`config.mk`:
```
export PLATFORM = asap7
export DESIGN_NAME = counter_run_ctrl
export DESIGN_NICKNAME = d
export VERILOG_FILES = /design/src/rtl/counter_run_ctrl_pkg.sv /design/src/rtl/counter_run_ctrl_cnt.sv /design/src/rtl/counter_run_ctrl.sv
export SDC_FILE = /design/constraint.sdc
export NUM_CORES = 1
export LEC_CHECK = 0
export BUFFER_PORTS_ARGS = -buffer_cell BUFx4_ASAP7_75t_R
export CORE_MARGIN = 1
export CORE_UTILIZATION = 40
export CORNER = TC
export CTS_CLUSTER_DIAMETER = 30
export DETAILED_ROUTE_END_ITERATION = 12
export MAX_ROUTING_LAYER = M5
export PLACE_DENSITY = 0.72
export SYNTH_ARGS = -nofsm -noshare
export SYNTH_HDL_FRONTEND = slang
export SYNTH_SLANG_ARGS = --single-unit
```
`constraint.sdc`:
```
# times in ps, capacitances in fF
create_clock -name CLK -period 320 [get_ports CLK]
set_input_delay 16 -clock CLK [delete_from_list [all_inputs] [get_ports CLK]]
set_output_delay 16 -clock CLK [all_outputs]
set_load 1 [all_outputs]
```
`src/rtl/counter_run_ctrl_pkg.sv`:
```
// Shared types and constants for the counter run controller.
// Holds the state encoding, default widths and stored-configuration reset values.
package counter_run_ctrl_pkg;

    typedef enum logic [0:0] {
        IDLE = 1'b0,
        RUN  = 1'b1
    } state_e;

    localparam int unsigned DEF_WIDTH     = 4;
    localparam int unsigned DEF_DIV_WIDTH = 4;

    // The stored limit resets to all-ones; replicate this bit to the limit width.
    localparam logic LIMIT_RST_BIT = 1'b1;
    localparam logic PERIODIC_RST  = 1'b0;

endpackage

```
`src/rtl/counter_run_ctrl_cnt.sv`:
```
// Counter datapath: count register with synchronous clear and increment,
// plus the terminal-count compare against the stored limit.
module counter_run_ctrl_cnt
    import counter_run_ctrl_pkg::*;
#(
    parameter int unsigned WIDTH = DEF_WIDTH
) (
    input  logic             clk,
    input  logic             rst,
    input  logic             clr,
    input  logic             inc,
    input  logic [WIDTH-1:0] limit,
    output logic [WIDTH-1:0] count,
    output logic             at_limit
);

    logic [WIDTH-1:0] r_count;

    // Clear has priority so a wrap at terminal count never also increments.
    always_ff @(posedge clk or posedge rst) begin
        if (rst) begin
            r_count <= '0;
        end else if (clr) begin
            r_count <= '0;
        end else if (inc) begin
            r_count <= r_count + WIDTH'(1);
        end
    end

    assign count    = r_count;
    assign at_limit = (r_count == limit);

endmodule

```
`src/rtl/counter_run_ctrl.sv`:
```
// Run/stop sequencer for a WIDTH-bit up-counter with a registered terminal-count tick.
// Define COUNTER_RUN_CTRL_PRESCALE_EN to add the cfg_div prescaler input.
module counter_run_ctrl
    import counter_run_ctrl_pkg::*;
#(
    parameter int unsigned WIDTH     = DEF_WIDTH,
    parameter int unsigned DIV_WIDTH = DEF_DIV_WIDTH
) (
    input  logic                 CLK,
    input  logic                 ASYNCRESET,
    input  logic                 cfg_valid,
    output logic                 cfg_ready,
    input  logic [WIDTH-1:0]     cfg_limit,
    input  logic                 cfg_periodic,
`ifdef COUNTER_RUN_CTRL_PRESCALE_EN
    input  logic [DIV_WIDTH-1:0] cfg_div,
`endif
    input  logic                 start,
    input  logic                 stop,
    output logic [WIDTH-1:0]     count,
    output logic                 busy,
    output logic                 tick
);

    state_e           r_state;
    state_e           w_state_nxt;
    logic [WIDTH-1:0] r_limit;
    logic             r_periodic;
    logic             r_tick;
    logic             w_cfg_fire;
    logic             w_advance;
    logic             w_at_limit;
    logic             w_clr;
    logic             w_inc;
    logic             w_tick_nxt;

    assign w_cfg_fire = cfg_valid && (r_state == IDLE);

`ifdef COUNTER_RUN_CTRL_PRESCALE_EN
    logic [DIV_WIDTH-1:0] r_div_q;
    logic [DIV_WIDTH-1:0] r_div;

    always_ff @(posedge CLK or posedge ASYNCRESET) begin
        if (ASYNCRESET) begin
            r_limit    <= {WIDTH{LIMIT_RST_BIT}};
            r_periodic <= PERIODIC_RST;
            r_div_q    <= '0;
        end else if (w_cfg_fire) begin
            r_limit    <= cfg_limit;
            r_periodic <= cfg_periodic;
            r_div_q    <= cfg_div;
        end
    end

    // Held at zero outside RUN, so every launch starts from a fresh divider phase.
    always_ff @(posedge CLK or posedge ASYNCRESET) begin
        if (ASYNCRESET) begin
            r_div <= '0;
        end else if ((r_state != RUN) || w_advance) begin
            r_div <= '0;
        end else begin
            r_div <= r_div + DIV_WIDTH'(1);
        end
    end

    assign w_advance = (r_div == r_div_q);
`else
    always_ff @(posedge CLK or posedge ASYNCRESET) begin
        if (ASYNCRESET) begin
            r_limit    <= {WIDTH{LIMIT_RST_BIT}};
            r_periodic <= PERIODIC_RST;
        end else if (w_cfg_fire) begin
            r_limit    <= cfg_limit;
            r_periodic <= cfg_periodic;
        end
    end

    assign w_advance = 1'b1;

    // DIV_WIDTH stays in the parameter list so both builds share one interface.
    if (DIV_WIDTH == 0) begin : g_no_prescaler
    end
`endif

    always_ff @(posedge CLK or posedge ASYNCRESET) begin
        if (ASYNCRESET) begin
            r_state <= IDLE;
            r_tick  <= 1'b0;
        end else begin
            r_state <= w_state_nxt;
            r_tick  <= w_tick_nxt;
        end
    end

    always_comb begin
        w_state_nxt = r_state;
        w_clr       = 1'b0;
        w_inc       = 1'b0;
        w_tick_nxt  = 1'b0;
        unique case (r_state)
            IDLE: begin
                if (start && !stop) begin
                    w_state_nxt = RUN;
                    w_clr       = 1'b1;
                end
            end
            RUN: begin
                // A terminal-count edge always wraps and ticks; stop only forces the exit.
                if (w_advance && w_at_limit) begin
                    w_clr      = 1'b1;
                    w_tick_nxt = 1'b1;
                    if (!r_periodic || stop) begin
                        w_state_nxt = IDLE;
                    end
                end else begin
                    w_inc = w_advance && !stop;
                    if (stop) begin
                        w_state_nxt = IDLE;
                    end
                end
            end
            default: w_state_nxt = IDLE;
        endcase
    end

    counter_run_ctrl_cnt #(
        .WIDTH (WIDTH)
    ) u_cnt (
        .clk      (CLK),
        .rst      (ASYNCRESET),
        .clr      (w_clr),
        .inc      (w_inc),
        .limit    (r_limit),
        .count    (count),
        .at_limit (w_at_limit)
    );

    assign cfg_ready = (r_state == IDLE);
    assign busy      = (r_state == RUN);
    assign tick      = r_tick;

endmodule

```
* Word level (Yosys, flattened, before mapping)
Index checks and enable logic that the tools add are counted.
Cells by class: add/sub/neg operators 1, equality and inequality tests 1, mux-type cells 12, bitwise operators 1, reduce and logical (&&, ||, !) cells 6
Operator list (number):
- 1-bit 2-to-1 mux | 8
- 4-bit 2-to-1 mux | 2
- 4-bit by 1-bit adder with 4-bit output, second input constant | 1
- 4-bit == test | 1
- 1-bit case mux with 2 select lines | 2
- 1-bit logical AND | 2
- 1-bit zero test | 2
- 2-bit nonzero test | 1
- 1-bit logical OR | 1
- 1-bit inverter | 1
Word-level totals: bits in registers 11, input bits 10, output and inout port bits 7

* Logic depth before layout (Yosys ltp)
Gate-level depths: netlist of the first run.
depth in word-level cells 5, gate-level depth with buffers 5, mapped depth without buffers 4

* Hierarchy
A second synthesis of the first run with hierarchy kept.
Unflattened totals: cells, all modules 63, area, all modules 9.215 µm²
Modules (own cells, without submodules):
- counter_run_ctrl | instances 1, cells each 34, area each 5.016 µm², sequential area each 2.654 µm²
- counter_run_ctrl_cnt | instances 1, cells each 29, area each 4.199 µm², sequential area each 1.516 µm²

* Least setup slack after synthesis of the first run
Ideal clock, no wire load.
path kind reg2reg, start register u_cnt.r_count[0] (netlist: u_cnt.count[0]), end register r_state (netlist: busy), setup time 8.5 ps, arrival time 215.4 ps, setup slack 96.1 ps, cell stages (with the launch flop) 5, buffers on the path 0, period minus slack after synthesis 223.9 ps, cells stage by stage DFFASRHQNx1 -> XOR2x2 -> OR4x1 -> OR3x1 -> OA211x2
On the way: longest elaborated chain between the ends 3
Ends and longest elaborated chain:
- start: declaration | line counter_run_ctrl_cnt.sv:17 | logic [WIDTH-1:0] r_count;
- start signal: assignment | line counter_run_ctrl_cnt.sv:26 | r_count <= r_count + WIDTH'(1);
- 4-bit == test | line counter_run_ctrl_cnt.sv:31 | assign at_limit = (r_count == limit);
- 1-bit 2-to-1 mux | line counter_run_ctrl.sv:109 | if (w_advance && w_at_limit) begin
- 1-bit case mux with 2 select lines | line counter_run_ctrl.sv:100 | unique case (r_state)
- via w_state_nxt | line counter_run_ctrl.sv:26 | state_e w_state_nxt;
- end signal: assignment | line counter_run_ctrl.sv:90 | r_state <= w_state_nxt;
- end: declaration | line counter_run_ctrl.sv:25 | state_e r_state;
The timed path passes the listed nets, and every way through them passes these cells. A chain may end at the register's enable or synchronous reset.

* Worst setup path in the final report of the first run
Ends and elaborated chain as after synthesis.

==> metrics.yaml, run 1 <==
grt_pass1_wl_um: 225
firstDrtPassIters: 2
clock-sinks: 11
grtUsageTotal_pct: 5.63
die_y_um: 6.54
m2_length_um: 50
drv_slew: 0
max-slew-margin-rel_pct: 68.0
final_antenna_net_count: 0
finalClockSkew_ps: 2.29
status: "complete, no violations"
netlist_area_sq_um: 8.24
ys_top_cells_by_count: "DFFASRHQNx1 (11), INVx1 (10), NAND2x1 (7), OA21x2 (7), XOR2x2 (4)"
grt_overflow: 0
worst_slack_ps: 84.9
io_pins: 17
rows: 16
wl_per_cell_um: 1.09
max_freq_mhz: 4250
cp.arrival_ps: 269
timing.final.crit_share_pct: 73.5
power_density_nw_per_um2: 8720
cts_hold_buf: 0
cp.required_ps: 354
io_buffers: 16
dp_hpwl_um: 108
drt_iter0_markers: 8
initial_utilization_pct: 42.5
cts_made_buffers: 3
startpoint_type: "flip-flop"
ys_seq_area_share_pct: 50.6
peakVddDrop_mv: 2.79
worstPathMaxFanout: 5
setup_tns_ps: 0
dpl.cell_count: 114
critical_path_class: "reg2reg"
place_congestion: 0.491
core_area_sq_um: 19.4
rrSetupSlack_ps: 85
synthTopCellsByArea: "DFFASRHQNx1 (51%), OA21x2 (8.7%), XOR2x2 (7.8%)"
clock_latency_ps: 39
end_kind: "flip-flop"
drv_cap: 0
finalHoldViolations: 0
instances_no_fill: 118
cts_setup_buffers: 0
post_cts_resized: 0
syn_avg_cell_area_sq_um: 0.145
fin_crit_ps: 235
n_antenna_cell: 0
postSynthCellCount: 57
grt_pass1_vias: 562
power_leakage_nw: 7.90
ys_types: 16
area.growth.synth_to_final_pct: 39.1
yosys_warnings: 1
setup_viol: 0
die-area_sq_um: 42.7
rr_worst_depth: 4
startpoint: "u_cnt.count[0]"
ys.flop_type: "DFFASRHQNx1"
worst_pin_slew_ps: 102
yosysMostFrequentCell: "DFFASRHQNx1"
viasPerCell: 4.75
place_area_sq_um: 11.2
grt_max_degree: 12
place_ws_ps: 88.7
r2r-end: "busy"
reg2reg_from: "u_cnt.count[0]"
clockBufferDepth: 2
die_w_um: 6.54
power_mw: 0.0999
cts_tree: "built"
cts_root_buf: "BUFx2"
vias: 560
synth_area_leader_cell: "DFFASRHQNx1"
ctsHtreeMaxLevel: 1
critPathCapture: "busy"
fin_area_sq_um: 11.5
nets: 97
cts.reportedPaths.clkPinSlew_ps: 21
hold_class: "in2async"
rsz0062_at_grt: "no"
drc: 0
drive_gt1_share_pct: 39.5
m3_wirelength_um: 58
async_reset_ff_share_pct: 100
wl_um: 129
synth-seq-cells: 11
synth.top_cell.area_share_pct: 50.6
wl_m4_um: 11
==> layout by cell type, fill, tap and decap left out, types with 2 or more instances in the layout <==
cell type    netlist  routed
OR3x1              2       2
AND3x1             3       3
INVx1             10      10
NAND2x1            7       7
OA21x2             7       7
NOR2x1             2       2
DFFASRHQNx1       11      11
XOR2x2             4       4
TIEHIx1            1      11
AO21x1             3       3
BUFx4              0      16
OR4x1              2       2
BUFx2              1       4
==> power breakdown <==
group / total, mW / switching (mW) / internal, mW
Clock: 0.0258 / 0.0132 / 0.0127
Sequential: 0.0435 / 0.00565 / 0.0379
Combinational: 0.0306 / 0.0110 / 0.0195
Total: 0.0999 / 0.0298 / 0.0700
==> worst max-delay path: stages, from the launching register on <==
cell and delay, ps:
DFFASRHQNx1 74, XOR2x2 35, OR4x1 51, OR3x1 33, OA211x2 37
==> metal layers <==
metal	track usage, %	share of wire [%]	up-vias
M6	-	0	0
M5	2.56	7.0	0
M7	-	0	-
M1	-	-	224
M4	2.30	8.5	11
M2	8.71	39	299
M3	7.84	45	26
==> flip-flops by register name, indices dropped and copies added (netlist names) <==
signal	count
busy	1
r_limit	4
r_periodic	1
tick	1
u_cnt.count	4
==> cell families after synthesis <==
logic type / synth area share, %
xor+xnor: 9.91
compound gates: 13.3
other cells: 0.531
flops: 50.6
buf+inv: 6.19
simple gates: 19.5
==> stage by stage <==
| stage | util (%) | hold WS (ps) |
|---|---|---|
| 2_1_floorplan | - | 20.0 |
| 3_3_place_gp | 57.7 | 49.8 |
| 3_5_place_dp | 57.7 | 50.2 |
| 4_1_cts | 59.2 | 3.84 |
| 5_1_grt | 59.2 | 1.45 |
| 6_report | 59.2 | 2.39 |
==> worst min-delay path by stage <==
stage                       from             end
finish                ASYNCRESET      r_periodic
detailed placement    ASYNCRESET      r_periodic
global route        cfg_limit[0]      r_limit[0]
global placement      ASYNCRESET      r_periodic
CTS                   ASYNCRESET  u_cnt.count[0]
floorplan             ASYNCRESET            busy
==> cell type report <==
cell class | count | area (sq um)
well taps | 32 | 0.933
flip-flops and latches | 11 | 4.17
tie cells | 11 | 0.481
multi-input cells | 34 | 3.51
repair buffers | 16 | 1.63
inverters | 10 | 0.437
fillers | 108 | 7.90
clock buffers | 4 | 0.292
Power figures use the tool's default switching activity.
==> inputs of run 2 (changes only) <==
clock period = 230 ps   (was 320 ps; I/O delays follow)
==> run 2 against run 1 <==
Effect of this change:
- setup slack lost 80 ps
- design area rose by 7.6%
- core utilization grew 4.5 points
- count of clock-buffer cells in the layout unchanged
- die area did not move
- power increased by 47%
- maximum frequency increased by 4.7%
- hold slack gained 6.6 ps
- clock skew grew 0.079 ps
- routed wire length increased by 2.3%
- combinational power grew 73%
- critical path type unchanged
- critical endpoint unchanged
- largest cell class unchanged
- largest power group unchanged
==> metrics.yaml, run 2 (same netlist as run 1, synthesis figures left out) <==
status: "complete, no violations"
die_y_um: 6.54
final_antenna_net_count: 0
peakVddDrop_mv: 2.91
n_antenna_cell: 0
firstDrtPassIters: 2
place_congestion: 0.485
grt_pass1_vias: 575
rows: 16
m3_wirelength_um: 60
viasPerCell: 4.65
cpLargestDelayFamily: "simple AND/OR/NAND/NOR gates"
drv_cap: 0
initial_utilization_pct: 42.5
wl_m4_um: 11
r2r-end: "busy"
drive_gt1_share_pct: 46.4
place_ws_ps: -0.929
clock_latency_ps: 40
place_area_sq_um: 11.3
holdPathEnd: "busy"
n_fill_cell: 110
worstPathMaxFanout: 5
max_freq_mhz: 4450
layout_commonest_cell: "BUFx4"
drv_slew: 0
grtUsageTotal_pct: 5.95
core_area_sq_um: 19.4
die-area_sq_um: 42.7
end_kind: "flip-flop"
finalHoldViolations: 0
wl_um: 132
hp-start: "start"
clock-sinks: 11
worst_pin_slew_ps: 104
fin_crit_ps: 225
timing.final.crit_share_pct: 97.7
cts.reportedPaths.clkPinSlew_ps: 20
io_pins: 17
ctsHtreeMaxLevel: 1
finalClockSkew_ps: 2.37
cts_tree: "built"
cp.buffers_inverters: 0
dp_hpwl_um: 108
grt_overflow: 0
path_cells: "XOR2x2 -> OR4x1 -> OR3x1 -> OA211x2"
final_cell_mix: "BUFx4 (16), DFFASRHQNx1 (11), TIEHIx1 (11)"
setup_tns_ps: 0
worst_slack_ps: 5.40
cp.required_ps: 267
hold_depth: 2
vias: 600
cts_made_buffers: 3
timing.hold.ws_ps: 9.03
max-slew-margin-rel_pct: 67.7
critical_path_class: "reg2reg"
power_density_nw_per_um2: 11900
setup_viol: 0
grt_max_degree: 12
rrSetupSlack_ps: 5
io_buffers: 16
grt_pass1_wl_um: 237
fin_area_sq_um: 12.3
die_w_um: 6.54
clockBufferDepth: 2
startpoint: "r_limit[0]"
drt_iter0_markers: 5
cts_root_buf: "BUFx2"
wl_per_cell_um: 1.02
drc: 0
area.growth.synth_to_final_pct: 49.7
rr_worst_depth: 4
nets: 108
power_leakage_nw: 8.99
m2_length_um: 50
cp.arrival_ps: 261
startpoint_type: "flip-flop"
cpMaxStageDelayCell: "DFFASRHQNx1"
reg2reg_from: "r_limit[0]"
hold_class: "in2reg"
cpPeakStageDelay_ps: 69
rsz0062_at_grt: "no"
power_mw: 0.147
run 2: cell types whose count changed in the layout (fill, tap and decap cells not counted), sizes merged:
cell / change
BUF: +11
run 2: final cells by class:
class                   count  area (sq um)  share of cell area [%]
tie cells                  11         0.481                    3.90
well taps                  32         0.933                    7.56
flip-flops and latches     11          4.17                    33.8
multi-input cells          34          3.51                    28.5
clock buffers               4         0.292                    2.36
repair buffers             27          2.51                    20.3
inverters                  10         0.437                    3.55
run 2: through the flow:
step           util [%]  instances
4_1_cts            63.3        128
2_1_floorplan         -         67
3_5_place_dp       58.6        116
3_3_place_gp       58.6        116
6_report           63.7        129
5_1_grt            63.7        129
run 2: worst max-delay path by stage:
stage	end	cells past startpoint
after floorplan	busy	4
after global placement	busy	4
after detailed placement	busy	4
after CTS	busy	4
after global routing	busy	4
final	busy	4
run 2: layer usage:
metal  share of wire, %  vias to the layer above  global-route usage, %
M2                   38                      322                   9.01
M6                    0                        0                      -
M5                  7.6                        0                   3.28
M7                    0                        -                      -
M4                  8.3                       12                   2.50
M3                   45                       20                   7.99
M1                    -                      246                      -
run 2: timing repair:
action	CTS	global route
hold endpoints to repair	12	0
endpoints found under the setup margin	1	1
hold buffers	6	0
setup buffers	2	1
resized for setup	0	0
run 2: where the power goes:
part | internal (mW) | switching (mW)
Combinational | 0.0334 | 0.0195
Clock | 0.0176 | 0.0180
Sequential | 0.0527 | 0.00545
==> inputs of run 3 (changes only) <==
CTS_BUF_LIST = BUFx4_ASAP7_75t_R   (was not set)
GPL_TIMING_DRIVEN = 0   (was not set)
MAX_ROUTING_LAYER = not set   (was M5)
==> run 3 against run 2 <==
Effect of this change:
- via count is 2.2% lower
- die area stayed put
- setup slack worse by 2.3 ps
- non-clock buffer count stayed put
- design area is 0.95% higher
- register-to-register slack worse by 2 ps
- power is 8.1% higher
- count of clock-buffer cells in the layout stayed put
- global-route usage is 1.8 points lower
- routed wire length is 2.3% lower
- sequential power is 2% higher
- final cell count stayed put
- critical endpoint unchanged
==> metrics.yaml, run 3 (same netlist as run 1, synthesis figures left out) <==
grtUsageTotal_pct: 4.15
dp_hpwl_um: 95.9
setup_viol: 0
timing.final.crit_share_pct: 98.7
nets: 108
drt_iter0_markers: 13
pwr-share-seq_pct: 37.3
critical_path_class: "reg2reg"
power_density_nw_per_um2: 12700
grt_max_degree: 12
finalClockSkew_ps: 1.46
cp.arrival_ps: 270
max_freq_mhz: 4410
fin_crit_ps: 227
rows: 16
cp.required_ps: 273
finalHoldViolations: 0
cts_made_buffers: 3
area.growth.synth_to_final_pct: 51.1
die-area_sq_um: 42.7
drive_gt1_share_pct: 46.4
die_y_um: 6.54
firstDrtPassIters: 2
grt_pass1_vias: 568
power_frac_clock_pct: 31.1
status: "complete, no violations"
worst_pin_slew_ps: 102
power_mw: 0.159
drc: 0
hold_class: "in2reg"
drv_cap: 0
power_switching_mw: 0.0427
cts_root_buf: "BUFx4"
max-slew-margin-rel_pct: 68.2
grt_overflow: 0
cts.reportedPaths.clkPinSlew_ps: 15
wl_per_cell_um: 1.00
n_antenna_cell: 0
clock-sinks: 11
wl_um: 129
initial_utilization_pct: 42.5
io_buffers: 16
layout_commonest_cell: "BUFx4"
viasPerCell: 4.55
drv_slew: 0
hold_depth: 2
setup_tns_ps: 0
p_sw_share_pct: 26.9
rr_worst_depth: 4
startpoint_type: "flip-flop"
clock_latency_ps: 47
end_kind: "flip-flop"
p_comb_share_pct: 31.6
die_w_um: 6.54
final_antenna_net_count: 0
p_int_mw: 0.116
cts_tree: "built"
peakVddDrop_mv: 3.59
clockBufferDepth: 2
core_area_sq_um: 19.4
final_cell_mix: "BUFx4 (20), DFFASRHQNx1 (11), TIEHIx1 (11)"
ctsHtreeMaxLevel: 1
grt_pass1_wl_um: 214
worstPathMaxFanout: 4
io_pins: 17
n_fill_cell: 109
power_leakage_nw: 9.36
vias: 587
place_congestion: 0.464
final_util_pct: 64.3
run 3: path summary, 6_finish.rpt:
| kind | start | to | slack (ps) |
|---|---|---|---|
| worst max-delay path | u_cnt.count[0] | busy | 3 |
| worst min-delay path | start | busy | 3 |
| worst max register to register | u_cnt.count[0] | busy | 3 |
| worst min register to register | r_periodic | r_periodic | 71 |
| max in group asynchronous | ASYNCRESET | r_limit[2] | 171 |
| min in group asynchronous | ASYNCRESET | r_periodic | 9 |
run 3: repair_timing:
item	4_1_cts	5_1_grt
setup endpoints to repair	1	2
setup buffers	1	3
hold buffers	6	0
endpoints found under the hold margin	12	0
gates resized for setup	0	1
pin swaps	1	1
run 3: critical path: stages (launching register included):
cell,delay [ps]
DFFASRHQNx1,72
XOR2x2,36
OR4x1,45
OR3x1,33
OA211x2,37
run 3: cell type report:
class	count	area (sq um)	area share, %
clock buffer	4	0.408	3.28
tie	11	0.481	3.86
inverter	10	0.437	3.51
timing repair buffer	26	2.42	19.4
buffer	1	0.0875	0.703
sequential	11	4.17	33.5
multi-input combinational	34	3.51	28.2
tap	32	0.933	7.49
run 3: metal layers:
layer | track usage [%] | wire length [um] | vias up
M7 | 0 | 0 | -
M6 | 0 | 0 | 0
M5 | 2.87 | 8 | 0
M4 | 3.00 | 18 | 12
M3 | 7.54 | 60 | 30
M2 | 7.31 | 42 | 299
M1 | - | - | 246
run 3: power groups by stage:
stage / clock (mW) / combinational [mW] / sequential [mW]
after floorplan: 0 / 0.0306 / 0.0599
after global placement: 0 / 0.0435 / 0.0608
after detailed placement: 0 / 0.0438 / 0.0608
after global routing: 0.0527 / 0.0525 / 0.0596
after CTS: 0.0499 / 0.0470 / 0.0595
final: 0.0494 / 0.0500 / 0.0591
run 3: metrics by stage:
stage	hold slack (ps)	setup slack [ps]	cells	cell area, sq um
detailed placement	45.1	-2.32	115	11.2
global route	1.59	-2.54	129	12.5
global placement	44.6	-2.04	115	11.2
floorplan	15.5	6.12	67	8.68
CTS	2.92	0.278	126	12.2
finish	3.14	3.10	129	12.5
